===== config.mk =====
export PLATFORM = asap7
export DESIGN_NAME = fp_flag_csr
export DESIGN_NICKNAME = d
export VERILOG_FILES = /design/src/rtl/fp16_pkg.sv /design/src/rtl/fp_flag_csr.sv
export SDC_FILE = /design/constraint.sdc
export NUM_CORES = 1
export LEC_CHECK = 0
export BUFFER_PORTS_ARGS = -buffer_cell BUFx2_ASAP7_75t_R
export CAP_MARGIN = 20
export CORE_MARGIN = 0.75
export CORE_UTILIZATION = 57
export CORNER = TC
export DETAILED_ROUTE_END_ITERATION = 8
export PLACE_DENSITY = 0.95
export SLEW_MARGIN = 40
export SYNTH_ARGS = -nofsm -noshare
export SYNTH_HDL_FRONTEND = slang
export SYNTH_SLANG_ARGS = --single-unit

===== constraint.sdc =====
# times in ps, capacitances in fF
create_clock -name clk -period 382 [get_ports clk]
set_clock_uncertainty 20 [all_clocks]
set_input_delay 0 -clock clk [delete_from_list [all_inputs] [get_ports clk]]
set_output_delay 0 -clock clk [all_outputs]
set_load 2 [all_outputs]

===== src/rtl/fp16_pkg.sv =====
// Shared half-precision FP definitions: flag bit positions, CSR address map,
// rounding modes and the CSR bus handshake states.
package fp16_pkg;

    localparam int FLAG_NX = 0;
    localparam int FLAG_UF = 1;
    localparam int FLAG_OF = 2;
    localparam int FLAG_DZ = 3;
    localparam int FLAG_NV = 4;

    typedef enum logic [1:0] {
        CSR_FFLAGS  = 2'd0,
        CSR_FRM     = 2'd1,
        CSR_FCSR    = 2'd2,
        CSR_TRAP_EN = 2'd3
    } csr_addr_e;

    typedef enum logic [2:0] {
        RM_RNE = 3'd0,
        RM_RTZ = 3'd1,
        RM_RDN = 3'd2,
        RM_RUP = 3'd3,
        RM_RMM = 3'd4,
        RM_DYN = 3'd7
    } rm_e;

    typedef enum logic {
        BUS_IDLE = 1'b0,
        BUS_RESP = 1'b1
    } bus_state_e;

    // Encodings 5 and 6 are reserved rounding modes.
    function automatic logic rm_legal(input logic [2:0] v);
        return !((v == 3'd5) || (v == 3'd6));
    endfunction

endpackage


===== src/rtl/fp_flag_csr.sv =====
// FP exception-flag / rounding-mode CSR for the FP16 FMA unit.
// Optional trap support is compiled in with FP_FLAG_TRAP_EN.
module fp_flag_csr
    import fp16_pkg::*;
(
    input  logic       clk,
    input  logic       reset,
    input  logic       res_valid,
    input  logic       flag_nv,
    input  logic       flag_of,
    input  logic       flag_uf,
    input  logic       flag_nx,
    input  logic       csr_req,
    input  logic       csr_we,
    input  logic [1:0] csr_addr,
    input  logic [7:0] csr_wdata,
    output logic       csr_ack,
    output logic [7:0] csr_rdata,
    output logic       csr_err,
    output logic [2:0] frm,
    output logic       fp_trap
);

    // Bus handshake: a request is accepted only in IDLE; the following cycle
    // (RESP) presents ack with rdata/err, then the bus returns to IDLE.
    bus_state_e r_state;
    bus_state_e w_state_nxt;
    logic       w_accept;

    logic       r_stage_v;
    logic [4:0] r_stage_f;
    logic [4:0] r_fflags;
    logic [2:0] r_frm;
    logic [7:0] r_rdata;
    logic       r_err;

    logic       w_wr_fflags;
    logic       w_frm_target;
    logic [2:0] w_frm_wval;
    logic       w_frm_bad;
    logic [4:0] w_stage_or;
    logic [4:0] w_fflags_nxt;
    logic [7:0] w_rdata;
    logic [3:0] w_trap_en;

    always_comb begin
        w_state_nxt = r_state;
        w_accept    = 1'b0;
        case (r_state)
            BUS_IDLE: begin
                if (csr_req) begin
                    w_state_nxt = BUS_RESP;
                    w_accept    = 1'b1;
                end
            end
            BUS_RESP: w_state_nxt = BUS_IDLE;
            default:  w_state_nxt = BUS_IDLE;
        endcase
    end

    assign w_wr_fflags  = w_accept && csr_we &&
                          ((csr_addr == CSR_FFLAGS) || (csr_addr == CSR_FCSR));
    assign w_frm_target = w_accept && csr_we &&
                          ((csr_addr == CSR_FRM) || (csr_addr == CSR_FCSR));
    assign w_frm_wval   = (csr_addr == CSR_FCSR) ? csr_wdata[7:5] : csr_wdata[2:0];
    assign w_frm_bad    = w_frm_target && !rm_legal(w_frm_wval);

    assign w_stage_or   = r_stage_v ? r_stage_f : 5'b0;
    assign w_fflags_nxt = (w_wr_fflags ? csr_wdata[4:0] : r_fflags) | w_stage_or;

    always_comb begin
        w_rdata = 8'h00;
        case (csr_addr)
            CSR_FFLAGS:  w_rdata = {3'b000, r_fflags};
            CSR_FRM:     w_rdata = {5'b00000, r_frm};
            CSR_FCSR:    w_rdata = {r_frm, r_fflags};
            CSR_TRAP_EN: w_rdata = {4'b0000, w_trap_en};
            default:     w_rdata = 8'h00;
        endcase
    end

    always_ff @(posedge clk or posedge reset) begin
        if (reset) begin
            r_state   <= BUS_IDLE;
            r_stage_v <= 1'b0;
            r_stage_f <= 5'b0;
            r_fflags  <= 5'b0;
            r_frm     <= RM_RNE;
            r_rdata   <= 8'h00;
            r_err     <= 1'b0;
        end else begin
            r_state   <= w_state_nxt;
            r_stage_v <= res_valid;
            if (res_valid) begin
                r_stage_f <= {flag_nv, 1'b0, flag_of, flag_uf, flag_nx};
            end
            r_fflags  <= w_fflags_nxt;
            if (w_frm_target && !w_frm_bad) begin
                r_frm <= w_frm_wval;
            end
            // rdata/err hold the pre-update snapshot only for the RESP cycle.
            r_rdata   <= w_accept ? w_rdata : 8'h00;
            r_err     <= w_frm_bad;
        end
    end

`ifdef FP_FLAG_TRAP_EN
    logic [3:0] r_trap_en;
    logic       r_trap;
    logic [4:0] w_en_mask;
    logic       w_trap_hit;

    // Only bits newly set by the flag stage raise a trap; software writes never do.
    assign w_en_mask  = {r_trap_en[3], 1'b0, r_trap_en[2:0]};
    assign w_trap_hit = |(w_stage_or & ~r_fflags & w_en_mask);

    always_ff @(posedge clk or posedge reset) begin
        if (reset) begin
            r_trap_en <= 4'b0;
            r_trap    <= 1'b0;
        end else begin
            if (w_accept && csr_we && (csr_addr == CSR_TRAP_EN)) begin
                r_trap_en <= csr_wdata[3:0];
            end
            r_trap <= w_trap_hit;
        end
    end

    assign w_trap_en = r_trap_en;
    assign fp_trap   = r_trap;
`else
    assign w_trap_en = 4'b0;
    assign fp_trap   = 1'b0;
`endif

    assign csr_ack   = (r_state == BUS_RESP);
    assign csr_rdata = r_rdata;
    assign csr_err   = r_err;
    assign frm       = r_frm;

endmodule


=== Word level (Yosys, flattened, before mapping) ===
Cells that the tools add are included.

* $add $sub $neg: 0
* Multipliers: 0
* Divide/modulo/power cells: 0
* Magnitude comparators: 0
* Equality and inequality tests: 5
* Shift-type cells: 0
* Muxes and demuxes: 8
* Bitwise operators: 2
* Reductions and logical operators: 10

{| class="wikitable"
|+ Operator list
! kind !! count
|-
| $pmux 8 s4 || 1
|-
| $mux 5 || 2
|-
| $mux 8 || 1
|-
| $eq 3x3->1 const B || 2
|-
| $logic_and 1x1->1 || 5
|-
| $or 5x5->5 || 1
|-
| $eq 2x2->1 const B || 2
|-
| $logic_or 1x1->1 || 3
|-
| $mux 3 || 1
|-
| $eq 2x1->1 const B || 1
|-
| $logic_not 2->1 || 1
|-
| $mux 1 || 2
|-
| $pmux 1 s2 || 1
|-
| $logic_not 1->1 || 1
|-
| $not 1->1 || 1
|}

* Flip-flop bits (word level): 23
* Bits in latches: 0
* Memory bits (writable): 0
* ROM bits: 0
* Bits of input ports: 19
* Output and inout port bits: 14
* Word-level logic and storage cells: 32
* Memories kept: 0

=== Longest topological paths before layout ===
Gate-level depths: netlist of the first run.

* Depth in word-level cells: 7
* Gate-level depth with buffers: 7

=== Worst setup path before layout of the first run ===
Ideal clock, no wire load.

* Path type: reg-to-reg
* Start: reg r_state (netlist: csr_ack)
* End: reg r_fflags[4]
* Arrival time: 190.4 ps
* Setup slack: 143.6 ps
* Cell stages (with the launch flop): 7
* Buffers on the path: 1
* Period minus slack after synthesis: 238.4 ps
* Path through: DFFASRHQNx1 NAND2x2 INVx2 AND3x1 BUFx3 OA21x2 OAI21x1

* Word-level cells in the longest chain between the ends: 5

{| class="wikitable"
|+ RTL lines
! what !! line !! source
|-
| start: declaration || fp_flag_csr.sv:26 || <nowiki>bus_state_e r_state;</nowiki>
|-
| start signal: assignment || fp_flag_csr.sv:92 || <nowiki>r_state <= w_state_nxt;</nowiki>
|-
| $mux 1 || fp_flag_csr.sv:49 || <nowiki>case (r_state)</nowiki>
|-
| net w_accept || fp_flag_csr.sv:28 || <nowiki>logic w_accept;</nowiki>
|-
| $logic_and 1x1->1 (2 in series) || fp_flag_csr.sv:61 || <nowiki>assign w_wr_fflags = w_accept && csr_we &&</nowiki>
|-
| $mux 5 || fp_flag_csr.sv:69 || <nowiki>assign w_fflags_nxt = (w_wr_fflags ? csr_wdata[4:0] : r_fflags) | w_stage_or;</nowiki>
|-
| $or 5x5->5 || fp_flag_csr.sv:69 ||
|-
| net w_fflags_nxt[4] || fp_flag_csr.sv:42 || <nowiki>logic [4:0] w_fflags_nxt;</nowiki>
|-
| end signal: assignment || fp_flag_csr.sv:97 || <nowiki>r_fflags <= w_fflags_nxt;</nowiki>
|-
| end: declaration || fp_flag_csr.sv:32 || <nowiki>logic [4:0] r_fflags;</nowiki>
|}

The timed path passes the listed nets, and every way through them passes these cells.
A chain may end at the register's enable or synchronous reset.

=== Worst setup path in the final report of the first run ===
* Start: reg r_state (netlist: csr_ack)
* End: reg r_fflags[2]

The elaborated chain is that of the path after synthesis.

==> metrics.txt, run 1 <==
Synth async-reset ratio=1.000; via/cell ratio=5.727; layout net count=246; Main synth FF type=DFFASRHQNx1; final worst-path cycle share=0.7972; mapped cell area=16.75 um2; Rel. slew slack=0.6912; power per cell area=5600 nW/um2; CP Capture Type=flip-flop; share of cells above drive strength 1=0.5398; post-route minimum period=304.5 ps; worst-path cell chain=NAND2x2, BUFx2, INVx2, AND3x1, NAND2x1, BUFx2, OA21x2, OAI21x1; most used cell, CP=BUFx2; Core ar.=27.70 um2; Worst Max-Slew Pin Slew=98.81 ps; Die Span X=6.921 um; Max Freq=3284 MHz; overall routing resource usage=0.1141; leakage power figure=0.01797 uW; Yosys top cell area share=0.5205; number of CTS-inserted buffers=3; Final Hold Violating Endpoints=0; 1st-iter DRT viols=29; routed wire length=412 um; Worst Path Arrival=322 ps; die area=47.90 um2; unrepaired setup endpoints after global routing=false; CP Launch Type=flip-flop; WL M3=233 um; io pins=33; Top Family by Delay on Critical Path=simple AND/OR/NAND/NOR gates; vias in the first global route=1549; worst path bufs/invs=3; gpl congestion=0.4835; post-DP HPWL=218.4 um; starting density of the core=0.6047; drt first pass iters=3; max incr delay on CP=76 ps; Ant. Diodes=0; drt wl/cell=1.561 um; largest net degree at the start of global routing=24; Port Buffers=31; Synth area leader=DFFASRHQNx1; endpoints failing setup=0; Remaining DRCs=0; Top Metal Used=M5; WP data required=399 ps; Crit-path slowest cell=DFFASRHQNx1; CTS sink cnt=23; Detail Route M4 WL=48 um; min-delay worst type=input pin to flip-flop; Routed Antenna Nets=0; count leader, synth=DFFASRHQNx1; H-tree levels=1; max-slew violations=0; Max Cap Viol=0; clock latency at the later pin of the worst-skew pair=52 ps; post-CTS sizing=0; vias=1512; top post-synthesis cells by area=DFFASRHQNx1 (52%), OA21x2 (9.1%), AND3x1 (5.2%); WL M2=117 um; Clock Path Buffers=2; first-pass GRT wire length=694 um; Syn Inst Count=112; WHS=5.826 ps; status=complete, no violations; Die Span Y=6.921 um; reg-to-reg slack, setup=77 ps; sequential-to-total area share from yosys stat=0.5205; CTS tree=done; Yosys cell types=24; Site Rows=19; Clock Pin Slew Worst Setup and Hold Paths=45 ps; setup_tns=0 ps; CTS root buffer=BUFx2; critical setup path kind=flip-flop to flip-flop; Post-CTS Setup Inserts=0; grt ovf=0; Syn-to-layout area delta=51.61%; VDD IR max=3.634 mV; synthesized area per cell=0.1496 um2; FF+latch count, synth=23; Crit Path Max Fanout=9; commonest cells in the netlist=DFFASRHQNx1 (23), INVx1 (18), OA21x2 (15); synth warn=1
==> sequential cells by signal (all words and copies together), names as in the netlist <==
signal and flops:
csr_rdata 8, csr_ack 1, r_fflags 5, frm 3, r_stage_f 4, csr_err 1
r_stage_v 1
==> layout make-up <==
cell class,instances,area (um2)
clock inverter,1,0.08748
tap,38,1.108
multi-input combinational,63,6.576
timing repair buffer,92,6.707
inverter,20,0.9331
clock buffer,3,0.2187
tie,24,1.050
fill,79,2.304
sequential,23,8.719
==> power by group <==
part | leakage, uW | switching, uW | internal (uW)
Clock | 0.000307 | 24.7 | 9.49
Sequential | 0.00386 | 4.08 | 58.1
Combinational | 0.0138 | 22.4 | 23.4
Total | 0.0180 | 51.2 | 91.0
==> cells by family (layout without fill, tap and decap cells) <==
family                    count (synthesis)  count (layout)  synth area share
AOI/OAI and AO/OA                        27              27            0.1749
xor gates and xnor gates                  2               2           0.01915
buffers and inverters                    24             116           0.08181
DFF                                      23              23            0.5205
other                                     2              24          0.005222
and+or+nand+nor                          34              34            0.1984
==> routing by layer <==
metal  GRT usage  vias to the layer above
M1             -                      562
M2        0.2100                      802
M3        0.2711                      127
M4       0.03627                       21
M5       0.03304                        0
M6             0                        0
M7             0                        -
==> stage by stage <==
step	util	instances	cell area (um2)	power [uW]	setup slack [ps]
floorplan	-	134	17.71	89.06	143.6
global placement	0.7447	199	20.63	96.17	132.9
detailed placement	0.7447	199	20.63	96.94	126.4
CTS	0.9111	262	25.24	138.6	87.48
global route	0.9168	264	25.40	146.0	70.83
finish	0.9168	264	25.40	142.2	77.45
==> worst register-to-register path: cells and delay by family, from the launching register on <==
kind / cells / stage delay (ps)
DFF: 1 / 76
buffers and inverters: 3 / 71
and+or+nand+nor: 3 / 96
AOI/OAI and AO/OA: 2 / 27
==> cell usage in the layout (no fill, tap or decap), drive strengths merged, types with 4 or more instances in the layout <==
| cell | n |
|---|---|
| OA21 | 15 |
| AND3 | 10 |
| INV | 21 |
| OAI21 | 4 |
| TIEHI | 23 |
| DFFASRHQN | 23 |
| BUF | 95 |
| NAND2 | 11 |
| OR3 | 4 |
==> path summary, 6_finish.rpt <==
path	startpoint	endpoint	cells past startpoint
setup / recovery	csr_ack$_DFF_PP0_	r_fflags[2]$_DFF_PP0_	8
hold / removal	csr_wdata[3]	r_fflags[3]$_DFFE_PP0P_	5
setup reg to reg	csr_ack$_DFF_PP0_	r_fflags[2]$_DFF_PP0_	8
hold reg to reg	r_stage_f[2]$_DFFE_PP0P_	r_fflags[2]$_DFF_PP0_	1
max in group asynchronous	reset	frm[2]$_DFFE_PP0P_	6
min in group asynchronous	reset	csr_rdata[6]$_DFF_PP0_	6
==> what timing repair did <==
| action | in CTS | in global routing |
|---|---|---|
| hold buffers | 59 | 2 |
| hold endpoints to repair | 46 | 23 |
| setup endpoints to repair | 0 | 0 |
Note: power is estimated with default switching activity, not from simulation.
==> run 2: changes to the inputs <==
--- a/config.mk
+++ b/config.mk
@@ -8,10 +8,10 @@
 export BUFFER_PORTS_ARGS = -buffer_cell BUFx2_ASAP7_75t_R
 export CAP_MARGIN = 20
 export CORE_MARGIN = 0.75
-export CORE_UTILIZATION = 57
+export CORE_UTILIZATION = 48
 export CORNER = TC
 export DETAILED_ROUTE_END_ITERATION = 8
-export PLACE_DENSITY = 0.95
+export PLACE_DENSITY = 0.88
 export SLEW_MARGIN = 40
 export SYNTH_ARGS = -nofsm -noshare
 export SYNTH_HDL_FRONTEND = slang
==> constraint.sdc (replaced) <==
# times in ps, capacitances in fF
create_clock -name clk -period 280 [get_ports clk]
set_clock_uncertainty 20 [all_clocks]
set_input_delay 0 -clock clk [delete_from_list [all_inputs] [get_ports clk]]
set_output_delay 0 -clock clk [all_outputs]
set_load 2 [all_outputs]
==> run 2 against run 1 <==
Compared with the run above: global-route usage is 2.7 points lower; maximum frequency is 13% higher; total power is 33% higher; largest cell class unchanged.
==> metrics.txt, run 2 (synthesis gave the netlist of run 1 again) <==
status=complete, no violations; Worst Path Arrival=277 ps; Remaining DRCs=0; most common cell after layout, fill and taps aside=BUFx2; vias=1403; clock power share=0.229; Worst Hold Endpoint=r_fflags[0]$_DFF_PP0_; die area=54.86 um2; cell area after layout=25.44 um2; Crit-path slowest cell=DFFASRHQNx1; r2r worst-path depth=7; CTS root buffer=BUFx2; gpl congestion=0.4757; NetSw=62.95 uW; post-DP HPWL=229.8 um; Routed Antenna Nets=0; CP Launch Type=flip-flop; drt wl/cell=1.303 um; worst-path cell chain=NAND2x2, BUFx2, INVx2, AND3x2, NAND2x1, OA21x2, OAI21x1; Die Span Y=7.407 um; clock latency at the later pin of the worst-skew pair=49 ps; Syn-to-layout area delta=51.88%; unrepaired setup endpoints after global routing=false; VDD IR max=5.407 mV; Port Buffers=31; max-slew violations=0; 1st-iter DRT viols=18; critical setup path kind=flip-flop to flip-flop; grt ovf=0; hold path depth=6; most frequent cells in the layout=BUFx2 (95), DFFASRHQNx1 (23), TIEHIx1 (23), INVx1 (17), OA21x2 (15); Max Cap Viol=0; leakage power figure=0.01770 uW; H-tree levels=1; Rel. slew slack=0.6991; Pint=125.9 uW; drt first pass iters=2; CTS tree=done; share of cells above drive strength 1=0.5422; power per cell area=7422 nW/um2; setup ws final=11.39 ps; via/cell ratio=5.255; R2R Path Start=csr_ack$_DFF_PP0_; Ant. Diodes=0; max reg flops=8; Comb pwr share=0.322; number of CTS-inserted buffers=3; Site Rows=21; HP Start=csr_wdata[0]; layout net count=245; routed wire length=348 um; Die Span X=7.407 um; Clock Pin Slew Worst Setup and Hold Paths=39 ps; Clock Path Buffers=2; setup_tns=0 ps; Worst Max-Slew Pin Slew=96.29 ps; first-pass GRT wire length=577 um; Crit Path Max Fanout=9; largest net degree at the start of global routing=24; overall routing resource usage=0.08742; Sw Share=0.3334; final worst-path cycle share=0.9593; CP Capture Type=flip-flop; Reg-to-Reg End=r_fflags[2]$_DFF_PP0_; post-route minimum period=268.6 ps; Flop pwr share=0.449; min-delay worst type=input pin to flip-flop; starting density of the core=0.5019; Place WS=24.09 ps; max incr delay on CP=74 ps; io pins=33; endpoints failing setup=0; vias in the first global route=1393; WP data required=289 ps; Core ar.=33.37 um2; reg-to-reg slack, setup=11 ps; Max Freq=3723 MHz; Final Hold Violating Endpoints=0; Post-Place Cell Area=20.75 um2; CTS sink cnt=23
## run 2: changes by cell type in the layout (fill, tap and decap cells not counted)
cell / before / now
AND3x1: 10 / 9
INVx4: 1 / 0
AND3x2: 0 / 1
## run 2: final cells by class
cell class	count	area (um2)
tap	42	1.225
multi-input combinational	63	6.590
fill	172	7.932
timing repair buffer	91	6.634
sequential	23	8.719
inverter	20	0.9331
clock buffer	4	0.2916
tie	24	1.050
## run 2: power groups by stage
| stage | combinational (uW) | clock [uW] | sequential (uW) |
|---|---|---|---|
| 6_report | 60.8 | 43.2 | 84.8 |
| 5_1_grt | 64.1 | 46.1 | 85.3 |
| 4_1_cts | 58.8 | 43.0 | 84.8 |
| 3_5_place_dp | 45.1 | 0 | 87.3 |
| 3_3_place_gp | 44.2 | 0 | 87.1 |
| 2_1_floorplan | 35.1 | 0 | 86.4 |
## run 2: per-layer routing
layer	share of wire	GRT usage	routed length [um]
M7	0	0	0
M6	0	0	0
M5	0.029	0.02532	10
M4	0.075	0.02010	26
M3	0.58	0.2213	201
M2	0.31	0.1537	108
## run 2: critical path: cells and delay by family, from the launching register on
kind | cells | cell delay, ps
AOI/OAI and AO/OA | 2 | 29
DFF | 1 | 74
buffers and inverters | 2 | 46
and+or+nand+nor | 3 | 78
## run 2: worst max path at each step
stage / startpoint / to / slack, ps / cells after the start
3_5_place_dp: csr_ack$_DFF_PP0_ / r_fflags[0]$_DFF_PP0_ / 24 / 6
4_1_cts: csr_ack$_DFF_PP0_ / r_fflags[2]$_DFF_PP0_ / 0.3 / 7
2_1_floorplan: csr_ack$_DFF_PP0_ / r_fflags[4]$_DFF_PP0_ / 42 / 6
3_3_place_gp: csr_ack$_DFF_PP0_ / r_fflags[2]$_DFF_PP0_ / 31 / 5
5_1_grt: csr_ack$_DFF_PP0_ / r_fflags[2]$_DFF_PP0_ / 6 / 7
6_report: csr_ack$_DFF_PP0_ / r_fflags[2]$_DFF_PP0_ / 11 / 7
## run 2: repair_timing
item	in CTS	in global routing
hold buffers	56	4
hold endpoints to repair	46	25
setup buffers	0	0
gates resized for setup	0	1
endpoints found under the setup margin	0	4
## run 2: metrics by stage
step           std cells  utilization  hold WS, ps  power, uW
6_report             267       0.7623        4.341      188.8
2_1_floorplan        134            -       -30.38      121.5
5_1_grt              267       0.7623        2.359      195.5
3_3_place_gp         203       0.6217       -13.47      131.3
4_1_cts              263       0.7527        1.414      186.6
3_5_place_dp         203       0.6217       -12.77      132.5
==> run 3: changes to the inputs <==
--- a/config.mk
+++ b/config.mk
@@ -7,8 +7,10 @@
 export LEC_CHECK = 0
 export BUFFER_PORTS_ARGS = -buffer_cell BUFx2_ASAP7_75t_R
 export CAP_MARGIN = 20
+export CELL_PAD_IN_SITES_DETAIL_PLACEMENT = 1
+export CELL_PAD_IN_SITES_GLOBAL_PLACEMENT = 1
 export CORE_MARGIN = 0.75
-export CORE_UTILIZATION = 48
+export CORE_UTILIZATION = 38
 export CORNER = TC
 export DETAILED_ROUTE_END_ITERATION = 8
 export PLACE_DENSITY = 0.88
==> run 3 against run 2 <==
Compared with the run above: sequential power about the same; first-iteration DRC count shrank 11%; final cell count increased by 3.0%; hold slack worse by 2.5 ps; final area grew 1.3%; count of clock-buffer cells in the layout is 1 lower; combinational power rose by 1%; wire length grew 9.8%; clock power up 3%; global-route usage is 0.90 points lower; critical path depth unchanged; die area grew 21%; highest routed layer unchanged.
==> metrics.txt, run 3 (synthesis gave the netlist of run 1 again) <==
Reg-to-Reg End=r_fflags[4]$_DFF_PP0_; CTS sink cnt=23; Worst Max-Slew Pin Slew=97.63 ps; Remaining DRCs=0; Worst Hold Endpoint=r_fflags[2]$_DFF_PP0_; power per cell area=7389 nW/um2; R2R Path Start=csr_ack$_DFF_PP0_; endpoints failing setup=0; setup_tns=0 ps; critical setup path kind=flip-flop to flip-flop; Crit Path Max Fanout=9; max reg flops=8; post-route minimum period=260.7 ps; routed wire length=382 um; H-tree levels=1; max incr delay on CP=75 ps; cell area after layout=25.78 um2; FILL cells=363; share of cells above drive strength 1=0.5463; WP data required=295 ps; drt wl/cell=1.389 um; VDD IR max=2.029 mV; most common cell after layout, fill and taps aside=BUFx2; reg-to-reg slack, setup=19 ps; HP Start=csr_wdata[2]; vias=1381; post-DP HPWL=262.2 um; most frequent cells in the layout=BUFx2 (96), DFFASRHQNx1 (23), TIEHIx1 (23), INVx1 (17), OA21x2 (15); busiest layer in global routing=M3; min-delay worst type=input pin to flip-flop; layout net count=247; status=complete, no violations; CP Capture Type=flip-flop; max-slew violations=0; starting density of the core=0.3924; Ant. Diodes=0; worst-path cell chain=NAND2x2, INVx2, AND3x2, NAND2x1, BUFx2, OA21x2, OAI21x1; Clock Path Buffers=2; M2 Use GR=0.1350; Core ar.=42.69 um2; CP Launch Type=flip-flop; number of CTS-inserted buffers=3; vias in the first global route=1516; Worst Path Arrival=275 ps; Max Freq=3836 MHz; leakage power figure=0.01804 uW; GR Layer Usage M4=0.02108; WHS=1.860 ps; grt ovf=0; Worst Setup SP=csr_ack$_DFF_PP0_; Port Buffers=31; hold path depth=6; Die Span Y=8.139 um; Final Hold Violating Endpoints=0; overall routing resource usage=0.07840; Syn-to-layout area delta=53.88%; gpl congestion=0.4843; first-pass GRT wire length=654 um; r2r worst-path depth=7; Clock Pin Slew Worst Setup and Hold Paths=43 ps; die area=66.24 um2; 1st-iter DRT viols=16; Die Span X=8.139 um; via/cell ratio=5.022; final worst-path cycle share=0.9309; clock latency at the later pin of the worst-skew pair=50 ps; largest net degree at the start of global routing=24; Routed Antenna Nets=0; Post-Place Cell Area=20.92 um2; unrepaired setup endpoints after global routing=false; Max Cap Viol=0; M3 usage=0.1945; CTS root buffer=BUFx2; Crit-path slowest cell=DFFASRHQNx1; CTS tree=done; Site Rows=24; drt first pass iters=2; Rel. slew slack=0.6949; io pins=33
==> run 3: repair_timing <==
action                                 in CTS  in global routing
setup buffers                               0                  0
hold buffers                               59                  3
endpoints found under the hold margin      46                 24
gates resized for setup                     0                  1
setup endpoints to repair                   0                  3
==> run 3: worst max path at each step <==
stage	to	cells after the start
final	r_fflags[4]$_DFF_PP0_	7
after global routing	r_fflags[0]$_DFF_PP0_	7
after CTS	r_fflags[0]$_DFF_PP0_	7
after detailed placement	r_fflags[0]$_DFF_PP0_	5
after global placement	r_fflags[0]$_DFF_PP0_	5
after floorplan	r_fflags[4]$_DFF_PP0_	6
==> run 3: stage by stage <==
stage | worst slack (ps) | std cells | power, uW | util
floorplan | 41.63 | 134 | 121.5 | -
global placement | 30.79 | 209 | 131.6 | 0.4901
detailed placement | 23.39 | 209 | 132.9 | 0.4901
CTS | 5.786 | 272 | 189.5 | 0.5980
global route | 11.45 | 275 | 198.3 | 0.6038
finish | 19.33 | 275 | 190.5 | 0.6038
==> run 3: critical path: cells and delay by family (launching register included) <==
kind | cells | cell delay, ps
AOI/OAI and AO/OA | 2 | 25
buffers and inverters | 2 | 39
DFF | 1 | 75
and+or+nand+nor | 3 | 83
==> run 3: cell type report <==
cell class / count / area [um2] / share of cell area
clock buffers: 3 / 0.2187 / 0.008484
clock inverters: 1 / 0.08748 / 0.003394
inverters: 20 / 0.9331 / 0.03620
multi-input cells: 63 / 6.590 / 0.2557
flip-flops and latches: 23 / 8.719 / 0.3382
well taps: 48 / 1.400 / 0.05430
tie cells: 24 / 1.050 / 0.04072
repair buffers: 93 / 6.780 / 0.2630
==> run 3: report_power, final <==
part           internal (uW)  switching [uW]  leakage (uW)
Combinational           32.3            29.1        0.0139
Clock                   12.9            31.5      0.000307
Sequential              79.3            5.36       0.00386
==> run 3: routing by layer <==
metal | routed length (um) | vias up
M7 | 0 | -
M5 | 10 | 0
M3 | 222 | 62
M6 | 0 | 0
M1 | - | 564
M4 | 27 | 15
M2 | 122 | 740
